[src/rtl/cpu_types_pkg.sv]
// Shared types for the request sequencer.
// Holds the state encoding of the memory-request FSM so that the design and
// any debug tooling agree on the numeric value of each state.
package cpu_types_pkg;

  // IDLE   : one-cycle pause after reset before the first fetch
  // FETCH  : instruction request outstanding, waiting for ihit
  // DATA   : load/store request outstanding, waiting for dhit
  // HALTED : terminal state, left only through reset
  typedef enum logic [1:0] {
    IDLE   = 2'd0,
    FETCH  = 2'd1,
    DATA   = 2'd2,
    HALTED = 2'd3
  } reqstate_t;

endpackage

[src/rtl/request_unit_if.sv]
// Handshake bundle between the control unit / memory arbiter and the
// request unit.
//   iREN, dREN, dWEN, halt : decoded strobes from the control unit
//   ihit, dhit             : hit indications from the memory arbiter
//   imemREN, dmemREN,
//   dmemWEN                : held memory requests toward the arbiter
//   pcEN                   : one-cycle commit strobe toward the datapath
// The master modport is the request unit itself; the slave modport is the
// surrounding environment (control unit plus arbiter).
interface request_unit_if;

  logic iREN;
  logic dREN;
  logic dWEN;
  logic halt;
  logic ihit;
  logic dhit;
  logic imemREN;
  logic dmemREN;
  logic dmemWEN;
  logic pcEN;

  modport master (
    input  iREN, dREN, dWEN, halt, ihit, dhit,
    output imemREN, dmemREN, dmemWEN, pcEN
  );

  modport slave (
    output iREN, dREN, dWEN, halt, ihit, dhit,
    input  imemREN, dmemREN, dmemWEN, pcEN
  );

endinterface

[src/rtl/request_unit_sat_counter.sv]
// Saturating up-counter used for the per-access watchdog and the stall
// performance counter.
//   clk     : clock, rising edge
//   rst     : asynchronous reset, active-high, clears the count
//   inc_i   : add one this cycle (ignored once the count is all-ones)
//   clr_i   : synchronous clear, takes priority over inc_i
//   count_o : current count
module sat_counter #(
  parameter int WIDTH = 8
) (
  input  logic             clk,
  input  logic             rst,
  input  logic             inc_i,
  input  logic             clr_i,
  output logic [WIDTH-1:0] count_o
);

  logic [WIDTH-1:0] count_q;
  logic [WIDTH-1:0] count_d;

  // Clear beats increment; the count sticks at all-ones instead of wrapping.
  always_comb begin
    count_d = count_q;
    if (clr_i) begin
      count_d = '0;
    end else if (inc_i && (count_q != {WIDTH{1'b1}})) begin
      count_d = count_q + WIDTH'(1);
    end
  end

  always_ff @(posedge clk or posedge rst) begin
    if (rst) begin
      count_q <= '0;
    end else begin
      count_q <= count_d;
    end
  end

  assign count_o = count_q;

endmodule

[src/rtl/request_unit.sv]
// Memory-request sequencer sitting after the control unit. Converts the
// decoded fetch/load/store/halt strobes into held requests toward the memory
// arbiter, waits for the matching hit and emits one pcEN per instruction.
// Also keeps a sticky halt, a per-access watchdog and a stall counter.
//   CLK       : clock, rising edge
//   RST       : asynchronous reset, active-high
//   bus       : request_unit_if master (strobes, hits, requests, pcEN)
//   halt_o    : sticky halted flag
//   timeout_o : sticky flag, watchdog expired on an access
//   err_o     : sticky flag, dREN and dWEN were seen together
//   stall_cnt : FETCH/DATA cycles without pcEN, saturating
module request_unit
  import cpu_types_pkg::*;
#(
  parameter int TIMEOUT = 256,
  parameter int STALL_W = 32
) (
  input  logic               CLK,
  input  logic               RST,
  request_unit_if.master     bus,
  output logic               halt_o,
  output logic               timeout_o,
  output logic               err_o,
  output logic [STALL_W-1:0] stall_cnt
);

  // Wide enough to hold TIMEOUT itself, so the last-cycle compare never wraps.
  localparam int WAIT_W = $clog2(TIMEOUT + 1);
  localparam logic [WAIT_W-1:0] WAIT_LAST = WAIT_W'(TIMEOUT - 1);

  reqstate_t   state_q;
  reqstate_t   state_d;
  logic        wr_q;
  logic        wr_d;
  logic        halt_q;
  logic        halt_d;
  logic        timeout_q;
  logic        timeout_d;
  logic        err_q;
  logic        err_d;

  logic              busy;
  logic              fetchHit;
  logic              dataHit;
  logic              anyHit;
  logic              dataReq;
  logic              latchData;
  logic              waitExpired;
  logic              pcEn;
  logic              waitClr;
  logic              waitInc;
  logic              stallInc;
  logic [WAIT_W-1:0] waitCnt;

  // Only the hit matching the current state counts; stray hits are dropped.
  assign busy     = (state_q == FETCH) || (state_q == DATA);
  assign fetchHit = (state_q == FETCH) && bus.ihit;
  assign dataHit  = (state_q == DATA) && bus.dhit;
  assign anyHit   = fetchHit || dataHit;
  assign dataReq  = bus.dREN || bus.dWEN;

  // A fetched halt overrides any memory op decoded on the same instruction.
  assign latchData = fetchHit && !bus.halt && dataReq;

  // A hit on the watchdog's last cycle still completes the access.
  assign waitExpired = busy && !anyHit && (waitCnt == WAIT_LAST);

  assign pcEn = (fetchHit && !bus.halt && !dataReq) || dataHit;

  always_comb begin
    state_d = state_q;
    unique case (state_q)
      IDLE:   state_d = FETCH;
      FETCH: begin
        if (fetchHit) begin
          if (bus.halt)    state_d = HALTED;
          else if (dataReq) state_d = DATA;
          else              state_d = FETCH;
        end else if (waitExpired) begin
          state_d = HALTED;
        end
      end
      DATA: begin
        if (dataHit)          state_d = FETCH;
        else if (waitExpired) state_d = HALTED;
      end
      HALTED: state_d = HALTED;
      default: state_d = IDLE;
    endcase
  end

  // Load-vs-store kind is captured at ihit and held for the whole DATA phase;
  // a simultaneous read and write is resolved as a write and flagged.
  always_comb begin
    wr_d      = wr_q;
    err_d     = err_q;
    halt_d    = halt_q || (state_d == HALTED);
    timeout_d = timeout_q || waitExpired;
    if (latchData) begin
      wr_d = bus.dWEN;
      if (bus.dREN && bus.dWEN) begin
        err_d = 1'b1;
      end
    end
  end

  always_ff @(posedge CLK or posedge RST) begin
    if (RST) begin
      state_q   <= IDLE;
      wr_q      <= 1'b0;
      halt_q    <= 1'b0;
      timeout_q <= 1'b0;
      err_q     <= 1'b0;
    end else begin
      state_q   <= state_d;
      wr_q      <= wr_d;
      halt_q    <= halt_d;
      timeout_q <= timeout_d;
      err_q     <= err_d;
    end
  end

  // The watchdog restarts for every new access: on any state change and on
  // every committed instruction (back-to-back fetches stay in FETCH).
  assign waitClr  = (state_d != state_q) || pcEn;
  assign waitInc  = busy && !anyHit;
  assign stallInc = busy && !pcEn;

  sat_counter #(.WIDTH(WAIT_W)) u_wait_cnt (
    .clk     (CLK),
    .rst     (RST),
    .inc_i   (waitInc),
    .clr_i   (waitClr),
    .count_o (waitCnt)
  );

  sat_counter #(.WIDTH(STALL_W)) u_stall_cnt (
    .clk     (CLK),
    .rst     (RST),
    .inc_i   (stallInc),
    .clr_i   (1'b0),
    .count_o (stall_cnt)
  );

  // Requests are decoded from state; the fetch request also follows iREN.
  assign bus.imemREN = (state_q == FETCH) && bus.iREN;
  assign bus.dmemREN = (state_q == DATA) && !wr_q;
  assign bus.dmemWEN = (state_q == DATA) && wr_q;
  assign bus.pcEN    = pcEn;

  assign halt_o    = halt_q;
  assign timeout_o = timeout_q;
  assign err_o     = err_q;

endmodule

[src/flat_wrapper.sv]
// flat-port wrapper written by rule: the top's interface ports become plain ports
module request_unit_flat import cpu_types_pkg::*;
#(
  parameter int TIMEOUT = 256,
  parameter int STALL_W = 32
)
  (CLK, RST, halt_o, timeout_o, err_o, stall_cnt, bus_iREN, bus_dREN, bus_dWEN, bus_halt, bus_ihit, bus_dhit, bus_imemREN, bus_dmemREN, bus_dmemWEN, bus_pcEN);
  request_unit_if bus_i ();
  input  logic CLK;
  input  logic RST;
  output logic halt_o;
  output logic timeout_o;
  output logic err_o;
  output logic [STALL_W-1:0] stall_cnt;
  input wire logic [$bits(bus_i.iREN)-1:0] bus_iREN;
  input wire logic [$bits(bus_i.dREN)-1:0] bus_dREN;
  input wire logic [$bits(bus_i.dWEN)-1:0] bus_dWEN;
  input wire logic [$bits(bus_i.halt)-1:0] bus_halt;
  input wire logic [$bits(bus_i.ihit)-1:0] bus_ihit;
  input wire logic [$bits(bus_i.dhit)-1:0] bus_dhit;
  output wire logic [$bits(bus_i.imemREN)-1:0] bus_imemREN;
  output wire logic [$bits(bus_i.dmemREN)-1:0] bus_dmemREN;
  output wire logic [$bits(bus_i.dmemWEN)-1:0] bus_dmemWEN;
  output wire logic [$bits(bus_i.pcEN)-1:0] bus_pcEN;
  assign bus_i.iREN = bus_iREN;
  assign bus_i.dREN = bus_dREN;
  assign bus_i.dWEN = bus_dWEN;
  assign bus_i.halt = bus_halt;
  assign bus_i.ihit = bus_ihit;
  assign bus_i.dhit = bus_dhit;
  assign bus_imemREN = bus_i.imemREN;
  assign bus_dmemREN = bus_i.dmemREN;
  assign bus_dmemWEN = bus_i.dmemWEN;
  assign bus_pcEN = bus_i.pcEN;
  request_unit #(.TIMEOUT(TIMEOUT), .STALL_W(STALL_W)) u_core (.CLK(CLK), .RST(RST), .bus(bus_i), .halt_o(halt_o), .timeout_o(timeout_o), .err_o(err_o), .stall_cnt(stall_cnt));
endmodule
[config.mk]
export PLATFORM = ihp-sg13g2
export DESIGN_NAME = request_unit_flat
export DESIGN_NICKNAME = d
export VERILOG_FILES = /design/src/rtl/cpu_types_pkg.sv /design/src/rtl/request_unit_if.sv /design/src/rtl/request_unit_sat_counter.sv /design/src/rtl/request_unit.sv /design/src/flat_wrapper.sv
export SDC_FILE = /design/constraint.sdc
export NUM_CORES = 1
export LEC_CHECK = 0
export BUFFER_PORTS_ARGS = -buffer_cell sg13g2_buf_2
export CORE_MARGIN = 17
export CORE_UTILIZATION = 40
export DETAILED_ROUTE_END_ITERATION = 8
export GPL_TIMING_DRIVEN = 0
export SYNTH_ARGS = -nofsm -noshare
export SYNTH_HDL_FRONTEND = slang
export SYNTH_SLANG_ARGS = --single-unit
[constraint.sdc]
create_clock -name CLK -period 1.1 [get_ports CLK]
set_input_delay 0 -clock CLK [delete_from_list [all_inputs] [get_ports CLK]]
set_output_delay 0 -clock CLK [all_outputs]
set_load 0.005 [all_outputs]
# Word level (Yosys, flattened, before mapping)
# Index checks and enable logic that the tools add are counted.
totals:
  ff_bits: 47
  in_bits: 8
  output_inout_bits: 39
  word_cells: 54
classes:
  n_addsub: 2
  n_eq_ne: 8
  mux: 8
  reduce_logical: 29
ops:
  columns: ["operator", "count"]
  rows:
  - ["$add A32 B1 Y32 const B", 1]
  - ["$ne A32 B32 Y1 const B", 1]
  - ["$mux W9", 2]
  - ["$logic_and A1 B1 Y1", 14]
  - ["$mux W2", 5]
  - ["$add A9 B1 Y9 const B", 1]
  - ["$eq A9 B8 Y1 const B", 1]
  - ["$ne A9 B9 Y1 const B", 1]
  - ["$pmux W2 S4", 1]
  - ["$logic_or A1 B1 Y1", 7]
  - ["$eq A2 B2 Y1 const B", 3]
  - ["$logic_not A1 Y1", 5]
  - ["$eq A2 B1 Y1 const B", 1]
  - ["$logic_not A2 Y1", 1]
  - ["$ne A2 B2 Y1", 1]
  - ["$reduce_and A2 Y1", 1]
  - ["$reduce_bool A2 Y1", 1]

# Logic depth before layout (Yosys ltp)
# Gate-level depths: netlist of run 1.
depth:
  depth_word: 12
  mapped_depth: 7
  mapped_depth_nobuf: 5

# Cells and area by module
# From an unflattened synthesis of run 1, not the netlist that was laid out.
hier_totals:
  hier_cells: 303
  hier_area_um2: 4795.3
by_module_without_submodules:
  columns: ["module", "n_inst", "cells_each", "area_each_um2", "seq_area_each_um2"]
  rows:
  - ["sat_counter at u_core.u_stall_cnt", 1, 204, 3280.4, 1567.6]
  - ["sat_counter at u_core.u_wait_cnt", 1, 52, 852.8, 440.9]
  - ["request_unit", 1, 47, 662.1, 293.9]

# Worst setup path before layout of run 1
# Ideal clock, no wire load.
synth_timing:
  kind: "reg-to-reg"
  from: "reg u_core.u_stall_cnt.count_q[1], in the netlist u_core.u_stall_cnt.count_o[1]"
  to: "reg u_core.u_stall_cnt.count_q[15], in the netlist u_core.u_stall_cnt.count_o[15]"
  setup_ps: 125
  t_arrival_ps: 1116
  required_time_ps: 975
  slack_ps: -141
  stages_incl_launch_ff: 6
  path_buffers: 0
  synth_period_minus_slack_ps: 1241
  cell_sequence: "dfrbpq_1 > and4_1 > and3_1 > nand4_1 > nor4_1 > xor2_1"
synth_between:
  elab_chain_cells: 2
  word_cells_on_any_way: 3
  cone_classes: "1 x add/sub; 1 x eq/ne; 1 x reduce/logical"
synth_lines:
  columns: ["element", "line", "text"]
  rows:
  - ["start: declaration", "request_unit_sat_counter.sv:18", "logic [WIDTH-1:0] count_q;"]
  - ["start signal: assignment", "request_unit_sat_counter.sv:35", "count_q <= count_d;"]
  - ["branches (longest 2 deep; another with $add A32 B1 Y32)", null, null]
# Several ways; the timed one is not identified.
# A chain may end at the register's enable or synchronous reset.

# Worst setup path in the final report of run 1
layout_timing:
  from: "reg u_core.state_q[0]"
  to: "reg u_core.u_stall_cnt.count_q[6], in the netlist u_core.u_stall_cnt.count_o[6]"
layout_between:
  elab_chain_cells: 8
  word_cells_on_any_way: 11
  cone_classes: "2 x eq/ne; 9 x reduce/logical"
layout_lines:
  columns: ["element", "line", "text"]
  rows:
  - ["start: declaration", "request_unit.sv:31", "reqstate_t state_q;"]
  - ["start signal: assignment", "request_unit.sv:115", "state_q <= state_d;"]
  - ["$eq A2 B1 Y1", "request_unit.sv:56, request_unit.sv:57", null]
  - ["$logic_and A1 B1 Y1", "request_unit.sv:57", "assign fetchHit = (state_q == FETCH) && bus.ihit;"]
  - ["$logic_and A1 B1 Y1 (2 in series)", "request_unit.sv:68", "assign pcEn = (fetchHit && !bus.halt && !dataReq) || dataHit;"]
  - ["$logic_or A1 B1 Y1", "request_unit.sv:68", null]
  - ["$logic_not A1 Y1", "request_unit.sv:127", "assign stallInc = busy && !pcEn;"]
  - ["$logic_and A1 B1 Y1 *", "request_unit.sv:127", null]
  - ["$logic_and A1 B1 Y1 *", "request_unit_sat_counter.sv:26", "end else if (inc_i && (count_q != {WIDTH{1'b1}})) begin"]
# Every way passes the cells marked *; elsewhere a longest branch is shown, timed or not.

==> key figures, run 1 <==
Logic synthesis
  • Netlist cell types: 29
  • Synth Instances: between 200 and 250
  • #FFs+latches synth: 47
  • Syn Area/Cell: approximately 18 sq um
  • Mapped Nets: approximately 250
  • Post-Syn Area: approximately 4200 sq um
  • Sequential area share after synthesis: around 55%
  • Ys Warns: 1

Floorplan
  • Die footprint: ~19000 sq um
  • Top Ports: 47
  • Well Taps: 0
  • Rows: 26
  • Core area: between 10000 and 15000 sq um
  • Die extent in x: around 140 microns
  • Initial Utilization: between 40% and 50%
  • Die span in y: ~140 microns

Power
  • Peak VDD IR: between 4000 and 5000 uV
  • P per Cell Area: 583 nW/um^2
  • LEAKAGE: 284 nW

STA
  • Min Tclk post-route: approximately 1.3 ns
  • Relative slew slack: between 80% and 90%
  • Slew Limit Fails: 0
  • Final setup margin: -0.174 ns
  • Max Fclk: 0.785 GHz
  • Final Hold Fails: 0
  • Clock skew: 0.00535 ns
  • Setup TNS: -3.80 ns
  • RSZ-0062 raised after global routing: yes
  • Final period util: 116%
  • Worst-Margin Slew: 0.253 ns
  • Max-fanout violation count: 0
  • Final setup violation count: 41
  • Hold_ws: 0.0199 ns

Worst setup path
  • Reg2reg setup slack: -0.17 ns
  • Crit. End Element: flip-flop
  • Critical path startpoint category: flip-flop
  • Critical Path Start: u_core.state_q[0]$_DFF_PP0_
  • Reg-to-Reg Start: u_core.state_q[0]$_DFF_PP0_
  • Crit path to: u_core.u_stall_cnt.count_o[6]$_DFFE_PP0P_
  • Worst r2r path cells: 8
  • Critical path class: reg -> reg
  • Worst-path maximum fanout: 7
  • Critical R2R Capture: u_core.u_stall_cnt.count_o[6]$_DFFE_PP0P_
  • Crit path DAT: roughly 1.4 ns
  • WP data required: roughly 1.2 ns

Clock network
  • CTS clk-pin slew, worst paths: 0.04 ns
  • Max Root-Sink Buffers: 2
  • CTS sink cnt: between 40 and 50
  • CTS buffer count: 9
  • CTS tree: built
  • Worst skew pair latency: ~0.23 ns
  • Clock root buffer: buf_4
  • Htree depth: 3

GRT
  • Initial antenna violation count: 0
  • Overall Global Routing Usage: under 10%
  • GRT overflow: 0
  • Largest net degree at the start of global routing: 9
  • First-pass GRT wire length: roughly 14 mm
  • Number of global-route vias before repair: 2159

Run status
  • Status: complete, but fails checks
  • Violated checks: negative setup slack

Worst hold path
  • Worst Hold Class: in -> reg

Routing
  • Vias post-DR: about 2100
  • DRC viols: 0
  • DRT Pass-1 Iters: 4
  • Vias per inst: roughly 5.6
  • Final wirelength: 8.94 mm
  • DRT antenna net count: 0
  • Wirelength per Cell: 23.4 microns
  • DRT iter0 DRCs: ~120

Layout
  • Share of cells above drive strength 1: between 40% and 50%
  • Synth-to-layout area growth: 45.3%
  • Number of diodes: 0
  • Nets: 385

Placement
  • Final HPWL DP: between 5 and 6 mm
  • Number of port buffers: 46
  • GP Congestion: approximately 0.52

Run
  • Max_cap viols: 0
## what timing repair did
action	4_1_cts	5_1_grt
setup endpoints to repair	43	42
hold endpoints to repair	3	0
resized for setup	51	28
hold buffers	3	0
pin swaps	31	41
setup buffers	49	26
## worst min-delay path by stage
stage,start,to,cells past startpoint,slack [ns]
5_1_grt,bus_ihit,u_core.state_q[1]$_DFF_PP0_,3,0.01
3_3_place_gp,bus_dREN,u_core.err_o$_DFFE_PP0P_,3,0.20
3_5_place_dp,bus_dREN,u_core.err_o$_DFFE_PP0P_,3,0.19
4_1_cts,bus_dREN,u_core.wr_q$_DFFE_PP0P_,4,0.0002
6_report,bus_dREN,u_core.wr_q$_DFFE_PP0P_,4,0.02
2_1_floorplan,bus_iREN,bus_imemREN,2,0.05
## area by class of cell
cell class	instances	area (sq um)
Multi-Input combinational cell	163	2030
Buffer	6	109
Sequential cell	47	2360
Fill cell	531	3920
Timing Repair Buffer	128	1280
Clock inverter	1	5.44
Clock buffer	15	174
Inverter	22	120
## metrics by stage
| stage | total power, mW | std cells | util [%] | setup WS [ns] | area, sq um |
|---|---|---|---|---|---|
| 2_1_floorplan | 2.61 | 238 | - | -0.0957 | 4360 |
| 3_3_place_gp | 2.72 | 284 | 47.8 | -0.354 | 4780 |
| 3_5_place_dp | 2.74 | 295 | 48.6 | -0.610 | 4860 |
| 4_1_cts | 3.52 | 361 | 57.7 | -0.197 | 5770 |
| 5_1_grt | 3.68 | 382 | 60.8 | -0.251 | 6080 |
| 6_report | 3.55 | 382 | 60.8 | -0.174 | 6080 |
## cell usage in the layout (no fill, tap or decap), drive strengths merged
cell type    Yosys  final
mux2             1      1
dfrbpq          47     47
nand2b           6      6
or2              1      1
xor2            17     17
or4              1      1
nand3            7      7
nor2            21     21
and2             3      3
xnor2           14     14
and3             3      3
buf              6    146
nor2b            2      2
inv             22     23
nor3            19     19
a21o             3      3
nand2           16     16
dlygate4sd3      0      3
and4             4      4
a22oi            6      6
nor4            13     13
nand4            9      9
o21ai            7      7
nand3b           1      1
a21oi            8      8
or3              1      1
## logic make-up after synthesis
logic type / share of synthesized area (%)
DFF: 55.0
xor gates and xnor gates: 10.8
buffers and inverters: 4.21
and+or+nand+nor: 23.9
muxes: 0.434
AOI/OAI and AO/OA: 5.72
## Yosys cell counts
cell / n / area share [%]
nand2_1: 16 / 2.8
nor4_1: 13 / 3.4
nand3b_1: 1 / 0.30
xnor2_1: 14 / 4.9
xor2_1: 17 / 5.9
buf_2: 3 / 0.65
or2_1: 1 / 0.22
and4_1: 4 / 1.4
a21oi_1: 8 / 1.7
inv_1: 22 / 2.9
nand2b_1: 5 / 1.1
nand4_1: 9 / 2.3
dfrbpq_1: 47 / 55
nand3_1: 7 / 1.5
o21ai_1: 7 / 1.5
or4_1: 1 / 0.35
nor3_1: 19 / 4.1
and3_1: 3 / 0.91
nand2b_2: 1 / 0.35
nor2_2: 1 / 0.26
a21o_1: 3 / 0.91
nor2b_1: 2 / 0.43
buf_1: 2 / 0.35
a22oi_1: 6 / 1.6
buf_4: 1 / 0.35
or3_1: 1 / 0.30
mux2_1: 1 / 0.43
nor2_1: 20 / 3.5
and2_1: 3 / 0.65
## flip-flops by register name (all words and copies together), names as in the netlist
signal / cells
u_core.wr_q: 1
u_core.err_o: 1
u_core.u_wait_cnt.count_o: 9
u_core.state_q: 2
u_core.u_stall_cnt.count_o: 32
u_core.timeout_o: 1
u_core.halt_o: 1
## per-layer routing
metal | GRT usage, % | routed length (microns) | vias up
Metal1 | - | - | 1140
Metal4 | 0 | 209 | 3
Metal2 | 17.6 | 5200 | 948
Metal3 | 9.75 | 3500 | 44
Metal5 | 0 | 27 | -
## critical path: stages (launching register included)
cell and delay, ns:
dfrbpq_2 0.20, nand2b_2 0.11, o21ai_1 0.19, buf_1 0.13, nand4_1 0.10, buf_4 0.13
buf_2 0.09, nor3_2 0.09, xor2_1 0.12
## power by group
group,switching [mW],internal (mW)
combinational,0.178,0.148
sequential,0.0488,2.43
clock,0.381,0.365
total,0.608,2.94
Power figures use the tool's default switching activity.
==> run 2, diff against run 1 <==
Settings changed: PLACE_DENSITY set to 0.64.
==> run 2 against run 1 <==
The flow still finishes with violations (negative setup slack). Register-to-register slack got worse by 0.02 ns. Setup slack got worse by 0.020 ns. Worst hold slack improved by 0.058 ns. Utilization rose by 0.58 points. Critical path depth fell by 1. Global-route usage rose by 0.11 points. Final cell count rose by 2.1%. Combinational power barely moved. Power barely moved. Cell area rose by 0.96%. Clock power rose by 0.8%. Critical path type unchanged. Critical endpoint is now u_core.u_stall_cnt.count_o[28]$_DFFE_PP0P_. Largest cell class unchanged.
==> key figures, run 2 (synthesis gave the netlist of run 1 again) <==
Worst setup path
  • Worst path bufs/invs: 2 (-1)
  • Reg-to-Reg Start: u_core.u_stall_cnt.count_o[11]$_DFFE_PP0P_
  • Critical path class: reg -> reg
  • Crit. End Element: flip-flop
  • Crit path DAT: 1.40 ns (+0.03 ns)
  • Worst-path maximum fanout: 3 (-4)
  • Critical Path Start: u_core.u_stall_cnt.count_o[11]$_DFFE_PP0P_
  • Crit path max-delay family: simple AND/OR/NAND/NOR gates
  • Slowest cell on the critical path: or4_1
  • Worst-path cell chain: nand4_1 -> or4_1 -> buf_8 -> buf_16 -> nand3b_1 -> nor3_2 -> xor2_1
  • Critical path startpoint category: flip-flop
  • Worst path max stage delay: 0.25 ns (+0.05 ns)
  • WP data required: 1.20 ns (about the same)

Layout
  • # fillers: 534 (+0.56%)
  • Final Core Density: 61.4% (+0.58 points)
  • Number of diodes: 0 (unchanged)
  • Commonest non-fill, non-tap cell in the layout: buf_1
  • Share of cells above drive strength 1: 40.5% (-1.4 points)
  • Layout Cells excl Fill: 390 (+2.1%)
  • Max reg flops: 32 (unchanged)
  • Synth-to-layout area growth: 46.7%
  • Nets: 393 (+2.1%)
  • Most frequent cells in the layout: buf_1, buf_2, dfrbpq_2

Routing
  • Final wirelength: 8.97 mm (+0.29%)
  • Wirelength per Cell: 23.0 microns (-1.8%)
  • Vias post-DR: 2154 (+0.89%)
  • Vias per inst: 5.52 (-1.2%)
  • DRT Pass-1 Iters: 4 (unchanged)
  • DRT antenna net count: 0 (unchanged)
  • DRC viols: 0 (unchanged)
  • DRT iter0 DRCs: 90 (-24%)

Placement
  • Number of port buffers: 46 (unchanged)
  • GP Congestion: 0.505 (-2.2%)
  • Final HPWL DP: 5.64 mm (-3.7%)
  • DP Cell Count: 295 (unchanged)
  • Setup Slack @ Placement: -0.558 ns (+0.0520 ns)

Floorplan
  • Rows: 26 (unchanged)
  • Die span in y: 136 microns (unchanged)
  • Die extent in x: 136 microns (unchanged)
  • Core area: 10000 sq um (unchanged)
  • Initial Utilization: 41.8% (unchanged)
  • Top Ports: 47 (unchanged)
  • Well Taps: 0 (unchanged)
  • Die footprint: 18600 sq um (unchanged)

Clock network
  • CTS sink cnt: 47 (unchanged)
  • CTS buffer count: 9 (unchanged)
  • CTS clk-pin slew, worst paths: 0.05 ns (about the same)
  • Clock root buffer: buf_4
  • CTS tree: built
  • Max Root-Sink Buffers: 2 (unchanged)
  • Htree depth: 3 (unchanged)
  • Worst skew pair latency: 0.23 ns (about the same)

GRT
  • Initial antenna violation count: 0 (unchanged)
  • Overall Global Routing Usage: 6.71% (+0.11 points)
  • GRT overflow: 0 (unchanged)
  • First-pass GRT wire length: 13.9 mm (+1.9%)
  • Number of global-route vias before repair: 2253 (+4.4%)
  • Largest net degree at the start of global routing: 9 (unchanged)

STA
  • Relative slew slack: 89.4% (-0.52 points)
  • Hold_ws: 0.0780 ns (+0.0580 ns)
  • Final period util: 118% (+1.8 points)
  • Final setup violation count: 40 (-2.4%)
  • RSZ-0062 raised after global routing: yes
  • Final setup margin: -0.194 ns (-0.0196 ns)
  • Clock skew: 0.0102 ns (+0.00484 ns)
  • Min Tclk post-route: 1.29 ns (+0.0196 ns)
  • Final Hold Fails: 0 (unchanged)
  • Max-fanout violation count: 0 (unchanged)
  • Slew Limit Fails: 0 (unchanged)
  • Worst-Margin Slew: 0.266 ns (+0.0130 ns)
  • Max Fclk: 0.773 GHz (-1.5%)

Worst hold path
  • Worst Hold Class: in -> reg
  • Min-delay src: bus_ihit

Power
  • LEAKAGE: 278 nW (-2.0%)
  • P per Cell Area: 578 nW/um^2 (-0.98%)
  • Peak VDD IR: 5570 uV (+19%)

Run status
  • Violated checks: negative setup slack
  • Status: complete, but fails checks

Run
  • Max_cap viols: 0 (unchanged)
## run 2: cell types whose count changed in the layout (fill, tap and decap cells not counted), moves of 4 or more
cell    previous run  this run
nor2_1            14        10
buf_1             63        75
nor2_2             7        11
buf_2             57        52
## run 2: repair_timing
| action | CTS | global route |
|---|---|---|
| setup endpoints to repair | 44 | 44 |
| setup buffers | 57 | 24 |
| endpoints found under the hold margin | 3 | 1 |
| resized for setup | 54 | 26 |
| hold buffers | 3 | 1 |
| pin swaps | 39 | 42 |
## run 2: layout make-up
class                   instances  area (sq um)  share of cell area, %
clock buffers                  15           174                   2.84
multi-input cells             163          2030                   33.1
repair buffers                138          1370                   22.4
plain buffers                   4          76.2                   1.24
clock inverters                 1          5.44                 0.0887
flip-flops and latches         47          2360                   38.4
inverters                      22           120                   1.95
## run 2: per-stage QoR
step           cell area [sq um]  power, mW  TNS (ns)
6_report                    6140       3.55     -3.83
3_5_place_dp                4860       2.74    -13.70
4_1_cts                     5840       3.53     -2.86
5_1_grt                     6140       3.68     -6.95
3_3_place_gp                4780       2.73    -24.85
2_1_floorplan               4360       2.61     -1.66
## run 2: where the power goes
group | switching (mW) | internal (mW)
registers | 0.0413 | 2.43
clock network | 0.388 | 0.365
logic | 0.176 | 0.150
## run 2: path summary, 6_finish.rpt
| path | endpoint | slack, ns | cells past startpoint |
|---|---|---|---|
| worst min-delay path | u_core.state_q[1]$_DFF_PP0_ | 0.08 | 4 |
| min in group asynchronous | u_core.u_wait_cnt.count_o[3]$_DFFE_PP0P_ | 0.22 | 3 |
| worst max-delay path | u_core.u_stall_cnt.count_o[28]$_DFFE_PP0P_ | -0.19 | 7 |
| worst min register to register | u_core.u_stall_cnt.count_o[22]$_DFFE_PP0P_ | 0.28 | 1 |
| worst max register to register | u_core.u_stall_cnt.count_o[28]$_DFFE_PP0P_ | -0.19 | 7 |
| max in group asynchronous | u_core.u_wait_cnt.count_o[0]$_DFFE_PP0P_ | 0.56 | 4 |
## run 2: routing by layer
layer	vias to the layer above	wire [microns]	global-route usage, %	part of all wire (%)
Metal4	0	107	0	1.2
Metal3	21	3710	10.6	41
Metal1	1163	-	-	-
Metal5	-	0	0	0
Metal2	970	5150	17.0	57
## run 2: tightest hold or removal path, cell delays in order
cell	delay, ns
buf_2	0.08
nor2_2	0.05
o21ai_1	0.07
buf_1	0.08
